`config.mk`:
```
export PLATFORM = asap7
export DESIGN_NAME = lsu_ctrl
export DESIGN_NICKNAME = d
export VERILOG_FILES = /design/src/rtl/riscv_definitions.sv /design/src/rtl/lsu_align.sv /design/src/rtl/lsu_ctrl.sv
export SDC_FILE = /design/constraint.sdc
export NUM_CORES = 1
export LEC_CHECK = 0
export CAP_MARGIN = 10
export CORE_UTILIZATION = 45
export CORNER = WC
export DETAILED_ROUTE_END_ITERATION = 12
export DONT_BUFFER_PORTS = 1
export GPL_TIMING_DRIVEN = 0
export PLACE_DENSITY_LB_ADDON = 0.05
export SETUP_SLACK_MARGIN = 5.0
export SLEW_MARGIN = 5
export SYNTH_ARGS = -nofsm -noshare
export SYNTH_HDL_FRONTEND = slang
export SYNTH_SLANG_ARGS = --single-unit
```
`constraint.sdc`:
```
# times in ps, capacitances in fF
create_clock -name clk -period 510 [get_ports clk]
set_clock_uncertainty 10 [all_clocks]
set_input_delay 25.5 -clock clk [delete_from_list [all_inputs] [get_ports clk]]
set_output_delay 25.5 -clock clk [all_outputs]
set_load 1 [all_outputs]
```
`src/rtl/riscv_definitions.sv`:
```
// Shared RISC-V core types: funct3 encodings, data bus view, LSU state and cause codes.
package riscv_definitions;

  typedef enum logic [2:0] {
    LB  = 3'b000,
    LH  = 3'b001,
    LW  = 3'b010,
    LBU = 3'b100,
    LHU = 3'b101
  } funct3ITypeLOAD_e;

  typedef enum logic [2:0] {
    SB = 3'b000,
    SH = 3'b001,
    SW = 3'b010
  } funct3SType_e;

  typedef union packed {
    logic [31:0]      word;
    logic [1:0][15:0] half;
    logic [3:0][7:0]  bytes;
  } dataBus_u;

  typedef enum logic [1:0] {IDLE, BUS, DONE} lsuState_e;

  typedef enum logic [1:0] {
    EXC_ILLEGAL  = 2'b00,
    EXC_LD_MISAL = 2'b01,
    EXC_ST_MISAL = 2'b10,
    EXC_BUS      = 2'b11
  } lsuExcCause_e;

endpackage

```
`src/rtl/lsu_align.sv`:
```
// Combinational byte-lane logic: request-side be/wdata/legality and response-side load extraction.
module lsu_align
  import riscv_definitions::*;
(
  input  logic        we_i,
  input  logic [2:0]  funct3_i,
  input  logic [1:0]  addr_lo_i,
  input  logic [31:0] wdata_i,
  input  logic [2:0]  ld_funct3_i,
  input  logic [1:0]  ld_off_i,
  input  logic [31:0] rdata_i,
  output logic [3:0]  be_o,
  output logic [31:0] wdata_o,
  output logic        illegal_o,
  output logic        misal_o,
  output logic [31:0] rdata_o
);

  dataBus_u wd;
  dataBus_u rd_sh;

  assign wd    = wdata_i;
  assign rd_sh = rdata_i >> {ld_off_i, 3'b000};

  always_comb begin
    be_o      = 4'b0000;
    wdata_o   = wd.word;
    misal_o   = 1'b0;
    if (we_i) illegal_o = (funct3_i > SW);
    else      illegal_o = (funct3_i == 3'b011) || (funct3_i == 3'b110) || (funct3_i == 3'b111);
    // funct3[1:0] encodes the access size for both loads and stores
    case (funct3_i[1:0])
      2'b00: begin
        be_o    = 4'b0001 << addr_lo_i;
        wdata_o = {4{wd.bytes[0]}};
      end
      2'b01: begin
        be_o    = 4'b0011 << addr_lo_i;
        wdata_o = {2{wd.half[0]}};
        misal_o = addr_lo_i[0];
      end
      2'b10: begin
        be_o    = 4'b1111;
        misal_o = |addr_lo_i;
      end
      default: be_o = 4'b0000;
    endcase
  end

  always_comb begin
    case (funct3ITypeLOAD_e'(ld_funct3_i))
      LB:      rdata_o = {{24{rd_sh.bytes[0][7]}}, rd_sh.bytes[0]};
      LH:      rdata_o = {{16{rd_sh.half[0][15]}}, rd_sh.half[0]};
      LW:      rdata_o = rd_sh.word;
      LBU:     rdata_o = {24'b0, rd_sh.bytes[0]};
      LHU:     rdata_o = {16'b0, rd_sh.half[0]};
      default: rdata_o = 32'b0;
    endcase
  end

endmodule

```
`src/rtl/lsu_ctrl.sv`:
```
// MA-stage load/store controller: one req/ack memory transaction per instruction, with stall,
// timeout and exception reporting.
module lsu_ctrl
  import riscv_definitions::*;
#(
  parameter int TIMEOUT_CYCLES = 16
) (
  input  logic        clk,
  input  logic        rst_n,
  input  logic        req_valid_i,
  input  logic        req_we_i,
  input  logic [2:0]  req_funct3_i,
  input  logic [31:0] req_addr_i,
  input  logic [31:0] req_wdata_i,
  input  logic [4:0]  req_rd_i,
  input  logic        flush_i,
  output logic        stall_o,
  output logic        rsp_valid_o,
  output logic [31:0] rsp_rdata_o,
  output logic [4:0]  rsp_rd_o,
  output logic        exc_valid_o,
  output logic [1:0]  exc_cause_o,
  output logic        mem_req_o,
  output logic        mem_we_o,
  output logic [31:0] mem_addr_o,
  output logic [3:0]  mem_be_o,
  output logic [31:0] mem_wdata_o,
  input  logic        mem_ack_i,
  input  logic        mem_err_i,
  input  logic [31:0] mem_rdata_i
);

  localparam int CNT_W = $clog2(TIMEOUT_CYCLES + 1);

  lsuState_e        state_q, state_d;
  lsuExcCause_e     cause_q, cause_d;
  logic [CNT_W-1:0] cnt_q, cnt_d;
  logic [31:0]      addr_q, addr_d, wdata_q, wdata_d, rdata_q, rdata_d;
  logic [3:0]       be_q, be_d;
  logic [2:0]       funct3_q, funct3_d;
  logic [1:0]       off_q, off_d;
  logic [4:0]       rd_q, rd_d;
  logic             we_q, we_d, req_q, req_d, killed_q, killed_d;
  logic             rsp_q, rsp_d, exc_q, exc_d;

  logic [3:0]  al_be;
  logic [31:0] al_wdata, al_rdata;
  logic        al_illegal, al_misal;

  lsu_align u_align (
    .we_i        (req_we_i),
    .funct3_i    (req_funct3_i),
    .addr_lo_i   (req_addr_i[1:0]),
    .wdata_i     (req_wdata_i),
    .ld_funct3_i (funct3_q),
    .ld_off_i    (off_q),
    .rdata_i     (mem_rdata_i),
    .be_o        (al_be),
    .wdata_o     (al_wdata),
    .illegal_o   (al_illegal),
    .misal_o     (al_misal),
    .rdata_o     (al_rdata)
  );

  always_comb begin
    state_d  = state_q;
    cause_d  = cause_q;
    cnt_d    = cnt_q;
    addr_d   = addr_q;
    wdata_d  = wdata_q;
    rdata_d  = rdata_q;
    be_d     = be_q;
    funct3_d = funct3_q;
    off_d    = off_q;
    rd_d     = rd_q;
    we_d     = we_q;
    killed_d = killed_q;
    rsp_d    = 1'b0;
    exc_d    = 1'b0;
    case (state_q)
      IDLE: begin
        killed_d = 1'b0;
        if (req_valid_i && !flush_i) begin
          addr_d   = {req_addr_i[31:2], 2'b00};
          off_d    = req_addr_i[1:0];
          funct3_d = req_funct3_i;
          we_d     = req_we_i;
          rd_d     = req_rd_i;
          be_d     = al_be;
          wdata_d  = al_wdata;
          cnt_d    = '0;
          if (al_illegal) begin
            state_d = DONE;
            exc_d   = 1'b1;
            cause_d = EXC_ILLEGAL;
          end else if (al_misal) begin
            state_d = DONE;
            exc_d   = 1'b1;
            cause_d = req_we_i ? EXC_ST_MISAL : EXC_LD_MISAL;
          end else begin
            state_d = BUS;
          end
        end
      end
      BUS: begin
        cnt_d    = cnt_q + 1'b1;
        // a flush in the terminating cycle must also suppress the pulse
        killed_d = killed_q | flush_i;
        if (mem_err_i) begin
          state_d = DONE;
          exc_d   = ~killed_d;
          cause_d = EXC_BUS;
          rdata_d = '0;
        end else if (mem_ack_i) begin
          state_d = DONE;
          rsp_d   = ~killed_d;
          rdata_d = we_q ? 32'b0 : al_rdata;
        end else if (cnt_q == CNT_W'(TIMEOUT_CYCLES - 1)) begin
          state_d = DONE;
          exc_d   = ~killed_d;
          cause_d = EXC_BUS;
          rdata_d = '0;
        end
      end
      DONE:    state_d = IDLE;
      default: state_d = IDLE;
    endcase
    req_d = (state_d == BUS);
  end

  always_ff @(posedge clk or negedge rst_n) begin
    if (!rst_n) begin
      state_q  <= IDLE;
      cause_q  <= EXC_ILLEGAL;
      cnt_q    <= '0;
      addr_q   <= '0;
      wdata_q  <= '0;
      rdata_q  <= '0;
      be_q     <= '0;
      funct3_q <= '0;
      off_q    <= '0;
      rd_q     <= '0;
      we_q     <= 1'b0;
      req_q    <= 1'b0;
      killed_q <= 1'b0;
      rsp_q    <= 1'b0;
      exc_q    <= 1'b0;
    end else begin
      state_q  <= state_d;
      cause_q  <= cause_d;
      cnt_q    <= cnt_d;
      addr_q   <= addr_d;
      wdata_q  <= wdata_d;
      rdata_q  <= rdata_d;
      be_q     <= be_d;
      funct3_q <= funct3_d;
      off_q    <= off_d;
      rd_q     <= rd_d;
      we_q     <= we_d;
      req_q    <= req_d;
      killed_q <= killed_d;
      rsp_q    <= rsp_d;
      exc_q    <= exc_d;
    end
  end

  assign stall_o     = req_valid_i & ~flush_i & (state_q != DONE);
  assign rsp_valid_o = rsp_q;
  assign rsp_rdata_o = rdata_q;
  assign rsp_rd_o    = rd_q;
  assign exc_valid_o = exc_q;
  assign exc_cause_o = cause_q;
  assign mem_req_o   = req_q;
  assign mem_we_o    = we_q;
  assign mem_addr_o  = addr_q;
  assign mem_be_o    = be_q;
  assign mem_wdata_o = wdata_q;

endmodule

```
-- Yosys cells after proc, flatten, opt, wreduce, memory -nomap -nowiden
Index checks and enable logic that the tools add are counted.
- input bits: 111
- register bits: 122
- reduce and logical (&&, ||, !) cells: 14
- order comparisons: 1
- eq/ne operators: 17
- add/sub/neg operators: 1
- bitwise logic cells: 5
- mux-type cells: 37
- shifts and indexed selects: 3
- operator list (operator ; number):
    $pmux 32 s5 ; 1
    $mux 32 ; 4
    $pmux 32 s2 ; 1
    $shr 32x5->32 ; 1
    $mux 2 ; 13
    $eq 3x3->1 const B ; 4
    $pmux 4 s3 ; 1
    $mux 1 ; 10
    $pmux 5 s2 ; 1
    $ne 3x3->1 const B ; 3
    $pmux 2 s2 ; 2
    $eq 2x1->1 const B ; 3
    $eq 3x2->1 const B ; 2
    $pmux 1 s2 ; 3
    $reduce_and 2->1 ; 3
    $add 5x1->5 const B ; 1
    $eq 5x4->1 const B ; 1
    $mux 5 ; 1
    $reduce_and 5->1 ; 1
    $logic_not 2->1 ; 2
    $ne 2x2->1 const B ; 2
    $shl 1x2->4 const A ; 1
    $shl 2x2->4 const A ; 1
    $eq 3x1->1 const B ; 1
    12 further kinds ; 15

-- Logic depth before layout (Yosys ltp)
Gate-level depths: netlist (run 1).
- depth in word-level cells: 8
- depth in mapped cells: 7

-- Cells and area by module
Synthesis (run 1) repeated with hierarchy kept, for this count alone.
- cell total of the unflattened synthesis: 798
- area total of the unflattened synthesis: 103.737 µm²
- by module, submodules not included (module ; cells each ; area each (µm²) ; instances ; sequential area each (µm²)):
    lsu_ctrl ; 552 ; 80.423 ; 1 ; 45.869
    lsu_align ; 246 ; 23.313 ; 1 ; 0.000

-- Worst setup path before layout (run 1)
Ideal clock, no wire load.
- path type: register to register
- start point: register off_q[0]
- end point: register rdata_q[22], in the netlist rsp_rdata_o[22]
- slack: 91.0 ps
- library setup time: 35.4 ps
- arrival: 373.6 ps
- buffers on the path: 1
- cell stages (with the launch flop): 7
- data required time: 464.6 ps
- cells stage by stage: DFFASRHQNx1 > INVx2 > AND2x2 > AO221x1 > AND4x2 > BUFx6f > AO221x2
- cells in the longest elaborated chain, start to end: 5
- RTL lines (what ; line ; text):
    start, declared ; lsu_ctrl.sv:41 ; logic [1:0] off_q, off_d;
    start signal, assigned ; lsu_ctrl.sv:141 ; off_q <= '0;
    start signal, assigned ; lsu_ctrl.sv:157 ; off_q <= off_d;
    $shr 32x5->32 ; lsu_align.sv:23 ; assign rd_sh = rdata_i >> {ld_off_i, 3'b000};
    $pmux 32 s5 ; lsu_align.sv:51 ; case (funct3ITypeLOAD_e'(ld_funct3_i))
    $mux 32 ; lsu_ctrl.sv:117 ; rdata_d = we_q ? 32'b0 : al_rdata;
    $mux 32 ; lsu_ctrl.sv:114 ; end else if (mem_ack_i) begin
    $mux 32 ; lsu_ctrl.sv:109 ; if (mem_err_i) begin
    end signal, assigned ; lsu_ctrl.sv:154 ; rdata_q <= rdata_d;
    end, declared ; lsu_ctrl.sv:38 ; logic [31:0] addr_q, addr_d, wdata_q, wdata_d, rdata_q, rdata_d;
Every way passes these cells.
A chain may end at the register's enable or synchronous reset.

-- Worst setup path in the final report (run 1)
- start point: register off_q[0]
- end point: register rdata_q[31], in the netlist rsp_rdata_o[31]
The elaborated chain is that of the path after synthesis.

==> impl_metrics.yaml, run 1 <==
run_status:
  status: "complete, but fails checks"
  violations: "hold timing, slew limit"
timing:
  fmax_ghz: 2.03
  rsz0062_at_grt: "false"
  finalCritPeriodShare: 0.966
  setup_violations: 0
  slew_headroom: -0.444
  min_period_ps: 493
  slew_violations: 90
  fin_setup_tns_ps: 0
  hold_ws_ps: -26.5
  final-hold-violation-count: 10
  tightestPinTransition_ps: 462
clock_tree:
  cts-root-buf: "BUFx4"
  postCtsSetupBuffers: 0
  htreeDepth: 4
  clk_pin_slew_worst_paths_ps: 23
  insertion_delay_ps: 124
  cts_made_buffers: 17
  cts_num_sinks: 121
  hold_buffers: 190
  cts_tree: "done"
  clk_path_buf_depth: 2
final_layout:
  drive_above_1_share: 0.508
  fillCellCount: 1115
  fin_nets: 1291
  syn_to_final_growth_pct: 42.5
  diodes: 0
synthesis:
  synthCells: 683
  async_flop_share: 1.00
  ys_seq_area_frac: 0.489
  synth_top_area_frac: 0.489
  netlist_area_um2: 93.7
  yosys-top-cells-area: "DFFASRHQNx1 49%, AO21x1 9.8%, AND2x2 8.7%"
  yosys.area.top_type: "DFFASRHQNx1"
  ys_ff_latch: 121
  synth_area_per_cell_um2: 0.137
  yosys_warnings: 1
  synth_flop_cell: "DFFASRHQNx1"
  ys_types: 32
power:
  vdd_drop_max_v: 0.00237
  p_leak_nw: 1460
  cellPowerDensity_mw_per_mm2: 5520
grt:
  grt-ovfl-total: 0
  grt_pass1_wl_um: 3730
  track_usage: 0.112
  grt_pass1_vias: 7182
  grt_max_degree: 122
place:
  port-buffer-count: 0
  dp_hpwl_um: 1800
  gp_congestion: 0.602
floorplanning:
  start_util: 0.456
  io_pins: 223
  die_area_um2: 270
  die_h_um: 16.4
  core-area_um2: 206
  die_width_um: 16.4
  placementRows: 53
detailed_routing:
  wl_um: 2690
  drtIter0Drc: 232
  vias: 8433
  drt_first_pass_iters: 4
  ant_nets: 0
  wl_per_cell_um: 2.07
  post-route-drc-count: 0
  routed_via_density: 6.49
worst_setup_path:
  endpoint_kind: "register"
  path_class: "reg -> reg"
  critical_path_arrival_ps: 580
  required_ps: 597
  path_max_fanout: 10
  startpoint_type: "register"
flow_run:
  maxCapViolations: 0
min_path:
  hp-class: "in -> async"
-- cells in the mapped netlist, types with 4 or more instances --
library cell / n
AND3x1: 22
BUFx6f: 6
OA211x2: 17
BUFx2: 37
OR3x1: 12
AND2x2: 93
DFFASRHQNx1: 121
NOR2x1: 5
AO221x2: 18
AO221x1: 15
OA21x2: 18
AO21x1: 105
AOI21x1: 12
INVx1: 130
AO22x1: 9
OR2x2: 19
OAI21x1: 4
NAND2x1: 18
-- sequential cells by signal, summed over array words and instances, names as in the netlist, 2 cells and up --
name         count
off_q            2
funct3_q         3
cnt_q            5
exc_cause_o      2
rsp_rdata_o     32
mem_addr_o      30
state_q          2
rsp_rd_o         5
mem_be_o         4
mem_wdata_o     32
-- final timing paths --
check,start,end,slack (ps),cells after the start
setup reg to reg,off_q[0]$_DFFE_PN0P_,rsp_rdata_o[31]$_DFFE_PN0P_,17,7
setup / recovery,off_q[0]$_DFFE_PN0P_,rsp_rdata_o[31]$_DFFE_PN0P_,17,7
hold / removal,rst_n,mem_addr_o[12]$_DFFE_PN0P_,-26,4
max in group asynchronous,rst_n,mem_wdata_o[2]$_DFFE_PN0P_,344,4
hold reg to reg,mem_be_o[3]$_DFFE_PN0P_,mem_be_o[3]$_DFFE_PN0P_,76,1
min in group clk,req_funct3_i[1],state_q[0]$_DFF_PN0_,8,5
-- per-stage QoR --
stage                      util  worst slack (ps)  power [W]  cell area, um2  instances
after CTS                 0.590              41.3   0.000708             121       1132
final                     0.650              17.2   0.000737             134       1299
after detailed placement  0.497              48.5   0.000424             102        910
after floorplan               -              91.0   0.000400            99.0        804
after global routing      0.650              7.36   0.000761             134       1299
after global placement    0.497              49.7   0.000422             102        910
-- critical path, stage by stage (launching register included) --
cell and delay [ps]:
DFFASRHQNx1 127, INVx2 51, AND2x2 55, AO221x1 46, AND4x2 74, BUFx6f 40, AO221x2 32, BUFx2 27
-- layout make-up --
class / count / area (um2) / area share
Tie cell: 123 / 5.38 / 0.0403
Clock inverter: 11 / 1.04 / 0.00775
Tap cell: 106 / 3.09 / 0.0231
Buffer: 43 / 3.57 / 0.0268
Timing Repair Buffer: 357 / 26.2 / 0.196
Clock buffer: 21 / 4.16 / 0.0311
Multi-Input combinational cell: 384 / 38.3 / 0.287
Inverter: 133 / 5.88 / 0.0440
Sequential cell: 121 / 45.9 / 0.344
-- metal layers --
metal	vias up	part of all wire	track usage	routed length (um)
M4	171	0.13	0.0545	349
M7	-	0	0	0
M2	4490	0.32	0.228	867
M5	0	0.059	0.0492	159
M1	3111	-	-	-
M6	0	0	0	0
M3	661	0.49	0.222	1310
-- cells by family (layout without fill, tap and decap cells) --
kind of cell,after synthesis,in the layout,synth area share
flops,121,121,0.489
compound gates,205,205,0.237
other cells,2,123,0.000933
simple gates,179,179,0.171
buf+inv,176,565,0.101
-- where the power goes --
group / leakage (nW) / total (W) / internal [W] / switching [W]
combinational: 1090 / 0.000242 / 0.000127 / 0.000114
clock: 103 / 0.000243 / 0.000142 / 0.000101
sequential: 269 / 0.000252 / 0.000233 / 0.0000194
total: 1460 / 0.000737 / 0.000502 / 0.000234
-- cells in the final DEF (no fill, tap or decap), types with 17 or more instances in the layout --
master,count
DFFASRHQNx1,121
BUFx10,19
BUFx2,392
AO221x2,18
OA21x2,18
OR2x2,19
NAND2x1,18
AND2x2,93
AO21x1,105
OA211x2,17
INVx1,130
TIEHIx1,121
AND3x1,22
(Power assumes the default switching activity.)
==> run 2, diff against run 1 <==
- CORE_UTILIZATION: 45 -> 60
==> impl_metrics.yaml, run 2 (synthesis results as in run 1) <==
floorplanning:
  die_h_um: 14.5
  die_width_um: 14.5
  die_area_um2: 210
  io_pins: 223
  core-area_um2: 151
  start_util: 0.621
  placementRows: 45
timing:
  hold_ws_ps: 2.08
  finalCritPeriodShare: 0.953
  fin_setup_tns_ps: 0
  rsz0062_at_grt: "false"
  final-hold-violation-count: 0
  slew_violations: 0
  fmax_ghz: 2.06
  slew_headroom: 0.645
  tightestPinTransition_ps: 113
  setup_violations: 0
  min_period_ps: 486
final_layout:
  fillCellCount: 515
  drive_above_1_share: 0.506
  layout_common_cells: "388 x BUFx2, 130 x INVx1, 121 x DFFASRHQNx1, 121 x TIEHIx1, 105 x AO21x1"
  stdcell_area_um2: 133
  mostFrequentLayoutCell: "BUFx2"
  syn_to_final_growth_pct: 42.4
  diodes: 0
  fin_nets: 1286
power:
  cellPowerDensity_mw_per_mm2: 5630
  fin_total_pwr_w: 0.000752
  vdd_drop_max_v: 0.00265
  p_leak_nw: 1470
clock_tree:
  cts-root-buf: "BUFx4"
  cts_made_buffers: 17
  postCtsSetupBuffers: 0
  clk_pin_slew_worst_paths_ps: 22
  cts_num_sinks: 121
  hold_buffers: 187
  clk_path_buf_depth: 2
  cts_tree: "done"
  htreeDepth: 4
  insertion_delay_ps: 124
grt:
  track_usage: 0.147
  grt_pass1_vias: 7409
  grt_max_degree: 122
  grt-ovfl-total: 0
  grt_pass1_wl_um: 3890
place:
  gp_congestion: 0.629
  post_dp_cell_area_um2: 102
  dp_hpwl_um: 1700
  port-buffer-count: 0
worst_setup_path:
  path_class: "reg -> reg"
  endpoint_kind: "register"
  startpoint_type: "register"
  path_max_fanout: 10
  slowest_stage: "DFFASRHQNx1"
  cp_top_family: "buffers and inverters"
  worst_path_most_repeated_cell: "BUFx2"
  critical_path_arrival_ps: 566
  worstPathCellList: "BUFx2 > BUFx2 > BUFx2 > AO22x1 > BUFx2 > AO221x2 > BUFx2"
  required_ps: 590
  crit_path_max_incr_delay_ps: 122
  rrSetupSlack_ps: 24
  cp.buffers_inverters: 5
detailed_routing:
  post-route-drc-count: 0
  wl_um: 3040
  vias: 9077
  drtIter0Drc: 276
  drt_first_pass_iters: 5
  routed_via_density: 7.10
  ant_nets: 0
  wl_per_cell_um: 2.38
run_status:
  status: "complete, no violations"
flow_run:
  maxCapViolations: 0
min_path:
  hp-class: "in -> reg"
==> run 2: changes by cell type in the layout (fill, tap and decap cells not counted), sizes merged <==
cell,before,now
INV,144,140
BUF,421,420
==> run 2: path summary, 6_finish.rpt <==
| check | startpoint | end | cells past startpoint |
|---|---|---|---|
| worst max-delay path | off_q[0]$_DFFE_PN0P_ | rsp_rdata_o[13]$_DFFE_PN0P_ | 7 |
| min in group asynchronous | rst_n | mem_addr_o[15]$_DFFE_PN0P_ | 6 |
| worst max register to register | off_q[0]$_DFFE_PN0P_ | rsp_rdata_o[13]$_DFFE_PN0P_ | 7 |
| worst min register to register | mem_be_o[0]$_DFFE_PN0P_ | mem_be_o[0]$_DFFE_PN0P_ | 1 |
| max in group asynchronous | rst_n | mem_addr_o[3]$_DFFE_PN0P_ | 8 |
| worst min-delay path | req_addr_i[4] | mem_addr_o[4]$_DFFE_PN0P_ | 5 |
==> run 2: area by class of cell <==
type	count	area [um2]	share of cell area
sequential	121	45.9	0.344
multi-input combinational	384	38.3	0.287
timing repair buffer	352	26.6	0.199
inverter	133	5.88	0.0440
tie	123	5.38	0.0403
clock buffer	25	4.58	0.0343
buffer	43	3.57	0.0268
tap	90	2.62	0.0197
clock inverter	7	0.656	0.00492
==> run 2: power by group <==
group	leakage (nW)	switching, W	internal [W]	total, W
Clock	104	0.0000973	0.000149	0.000247
Sequential	269	0.0000214	0.000232	0.000254
Combinational	1100	0.000122	0.000128	0.000251
Total	1470	0.000241	0.000510	0.000752
==> run 2: through the flow <==
stage / cells / utilization / setup slack, ps
after floorplan: 804 / - / 91.0
final: 1278 / 0.884 / 23.8
after global routing: 1278 / 0.884 / 10.6
after detailed placement: 894 / 0.674 / 49.1
after global placement: 894 / 0.674 / 55.6
after CTS: 1113 / 0.800 / 44.4
==> run 2: worst register-to-register path, stage by stage, from the launching register on <==
cell         delay, ps
DFFASRHQNx1        122
BUFx2               67
BUFx2               58
BUFx2               57
AO22x1              45
BUFx2               29
AO221x2             39
BUFx2               27
==> run 2: metal layers <==
metal | GRT usage | up-vias | routed length (um)
M3 | 0.305 | 1150 | 1540
M2 | 0.291 | 4611 | 764
M5 | 0.0572 | 2 | 185
M7 | 0 | - | 0
M1 | - | 3101 | -
M6 | 0 | 0 | 1
M4 | 0.0683 | 213 | 542
==> run 3, diff against run 2 <==
- CTS_BUF_LIST: default -> BUFx8_ASAP7_75t_R BUFx16f_ASAP7_75t_R
==> impl_metrics.yaml, run 3 (synthesis results as in run 1) <==
worst_setup_path:
  worstPathCellList: "INVx2 > AO211x2 > AND2x2 > AND5x1 > AO221x2 > BUFx2"
  crit_path_max_incr_delay_ps: 124
  slowest_stage: "DFFASRHQNx1"
  startpoint_type: "register"
  endpoint_kind: "register"
  r2r-start: "off_q[0]$_DFFE_PN0P_"
  critical_path_arrival_ps: 540
  path_class: "reg -> reg"
  required_ps: 574
  cp.buffers_inverters: 2
  cp_top_family: "flip-flops"
  path_max_fanout: 9
  setup.worst_path.start: "off_q[0]$_DFFE_PN0P_"
detailed_routing:
  ant_nets: 0
  post-route-drc-count: 0
  wl_per_cell_um: 2.26
  routed_via_density: 6.97
  vias: 8420
  drtIter0Drc: 310
  drt_first_pass_iters: 4
  wl_um: 2730
power:
  clockPowerShare: 0.378
  cellPowerDensity_mw_per_mm2: 6090
  vdd_drop_max_v: 0.00288
  fin_total_pwr_w: 0.000784
  pwr-share-comb: 0.299
  switching_power_w: 0.000243
  pwr-share-seq: 0.323
  netSwitchingFraction: 0.310
  p_int_w: 0.000540
  p_leak_nw: 1410
floorplanning:
  core-area_um2: 151
  placementRows: 45
  die_h_um: 14.5
  start_util: 0.621
  die_width_um: 14.5
  io_pins: 223
  die_area_um2: 210
clock_tree:
  clk_path_buf_depth: 2
  cts-root-buf: "BUFx8"
  cts_made_buffers: 17
  insertion_delay_ps: 110
  htreeDepth: 4
  clk_pin_slew_worst_paths_ps: 18
  cts_tree: "done"
  hold_buffers: 186
  postCtsSetupBuffers: 0
  cts_num_sinks: 121
timing:
  final-hold-violation-count: 0
  rsz0062_at_grt: "false"
  fin_setup_tns_ps: 0
  fmax_ghz: 2.10
  finalCritPeriodShare: 0.934
  min_period_ps: 476
  tightestPinTransition_ps: 289
  hold_ws_ps: 1.87
  setup_violations: 0
  slew_headroom: 0.0966
  slew_violations: 0
final_layout:
  fin_nets: 1216
  mostFrequentLayoutCell: "BUFx2"
  syn_to_final_growth_pct: 37.5
  diodes: 0
  drive_above_1_share: 0.472
  layout_common_cells: "317 x BUFx2, 133 x INVx1, 121 x DFFASRHQNx1, 121 x TIEHIx1, 105 x AO21x1"
  fin_util: 0.854
flow_run:
  maxCapViolations: 0
place:
  dp_hpwl_um: 1700
  gp_congestion: 0.629
  port-buffer-count: 0
grt:
  grt-ovfl-total: 0
  grt_pass1_wl_um: 3910
  grt_pass1_vias: 7419
  track_usage: 0.148
  grt_max_degree: 122
min_path:
  hp-start: "mem_rdata_i[19]"
  hp-class: "in -> reg"
run_status:
  status: "complete, no violations"
run 3: layout make-up:
| class | count | area (um2) |
|---|---|---|
| Tie cell | 123 | 5.38 |
| Clock buffer | 18 | 5.48 |
| Timing Repair Buffer | 282 | 20.8 |
| Multi-Input combinational cell | 384 | 38.3 |
| Tap cell | 90 | 2.62 |
| Sequential cell | 121 | 45.9 |
| Fill cell | 569 | 22.0 |
| Inverter | 133 | 5.88 |
| Buffer | 43 | 3.57 |
| Clock inverter | 14 | 1.02 |
run 3: metal layers:
metal / wire [um] / track usage / up-vias
M1: - / - / 2961
M2: 730 / 0.300 / 4365
M3: 1360 / 0.299 / 914
M4: 461 / 0.0671 / 178
M5: 180 / 0.0639 / 2
M6: 2 / 0 / 0
M7: 0 / 0 / -
run 3: through the flow:
stage	cells	setup slack (ps)	area, um2
floorplan	804	91.0	99.0
global placement	894	55.6	102
detailed placement	894	49.1	102
CTS	1112	42.8	122
global route	1208	25.9	129
finish	1208	33.8	129
run 3: power by group through the flow:
stage,combinational (W),clock (W),sequential [W]
2_1_floorplan,0.000147,0,0.000253
3_3_place_gp,0.000166,0,0.000254
3_5_place_dp,0.000168,0,0.000255
4_1_cts,0.000210,0.000295,0.000252
5_1_grt,0.000244,0.000305,0.000255
6_report,0.000234,0.000296,0.000254
run 3: path summary, 6_finish.rpt:
check | endpoint | cells past startpoint | slack (ps)
setup / recovery | rsp_rdata_o[9]$_DFFE_PN0P_ | 6 | 34
hold / removal | rsp_rdata_o[19]$_DFFE_PN0P_ | 4 | 2
setup reg to reg | rsp_rdata_o[9]$_DFFE_PN0P_ | 6 | 34
hold reg to reg | mem_be_o[0]$_DFFE_PN0P_ | 1 | 76
max in group asynchronous | mem_addr_o[3]$_DFFE_PN0P_ | 4 | 378
min in group asynchronous | rsp_rdata_o[26]$_DFFE_PN0P_ | 4 | 4
run 3: worst reg2reg max path: cells and delay by family, from the launching register on:
kind / cells / stage delay [ps]
AOI/OAI and AO/OA: 2 / 105
DFF: 1 / 124
buffers and inverters: 2 / 81
and+or+nand+nor: 2 / 121
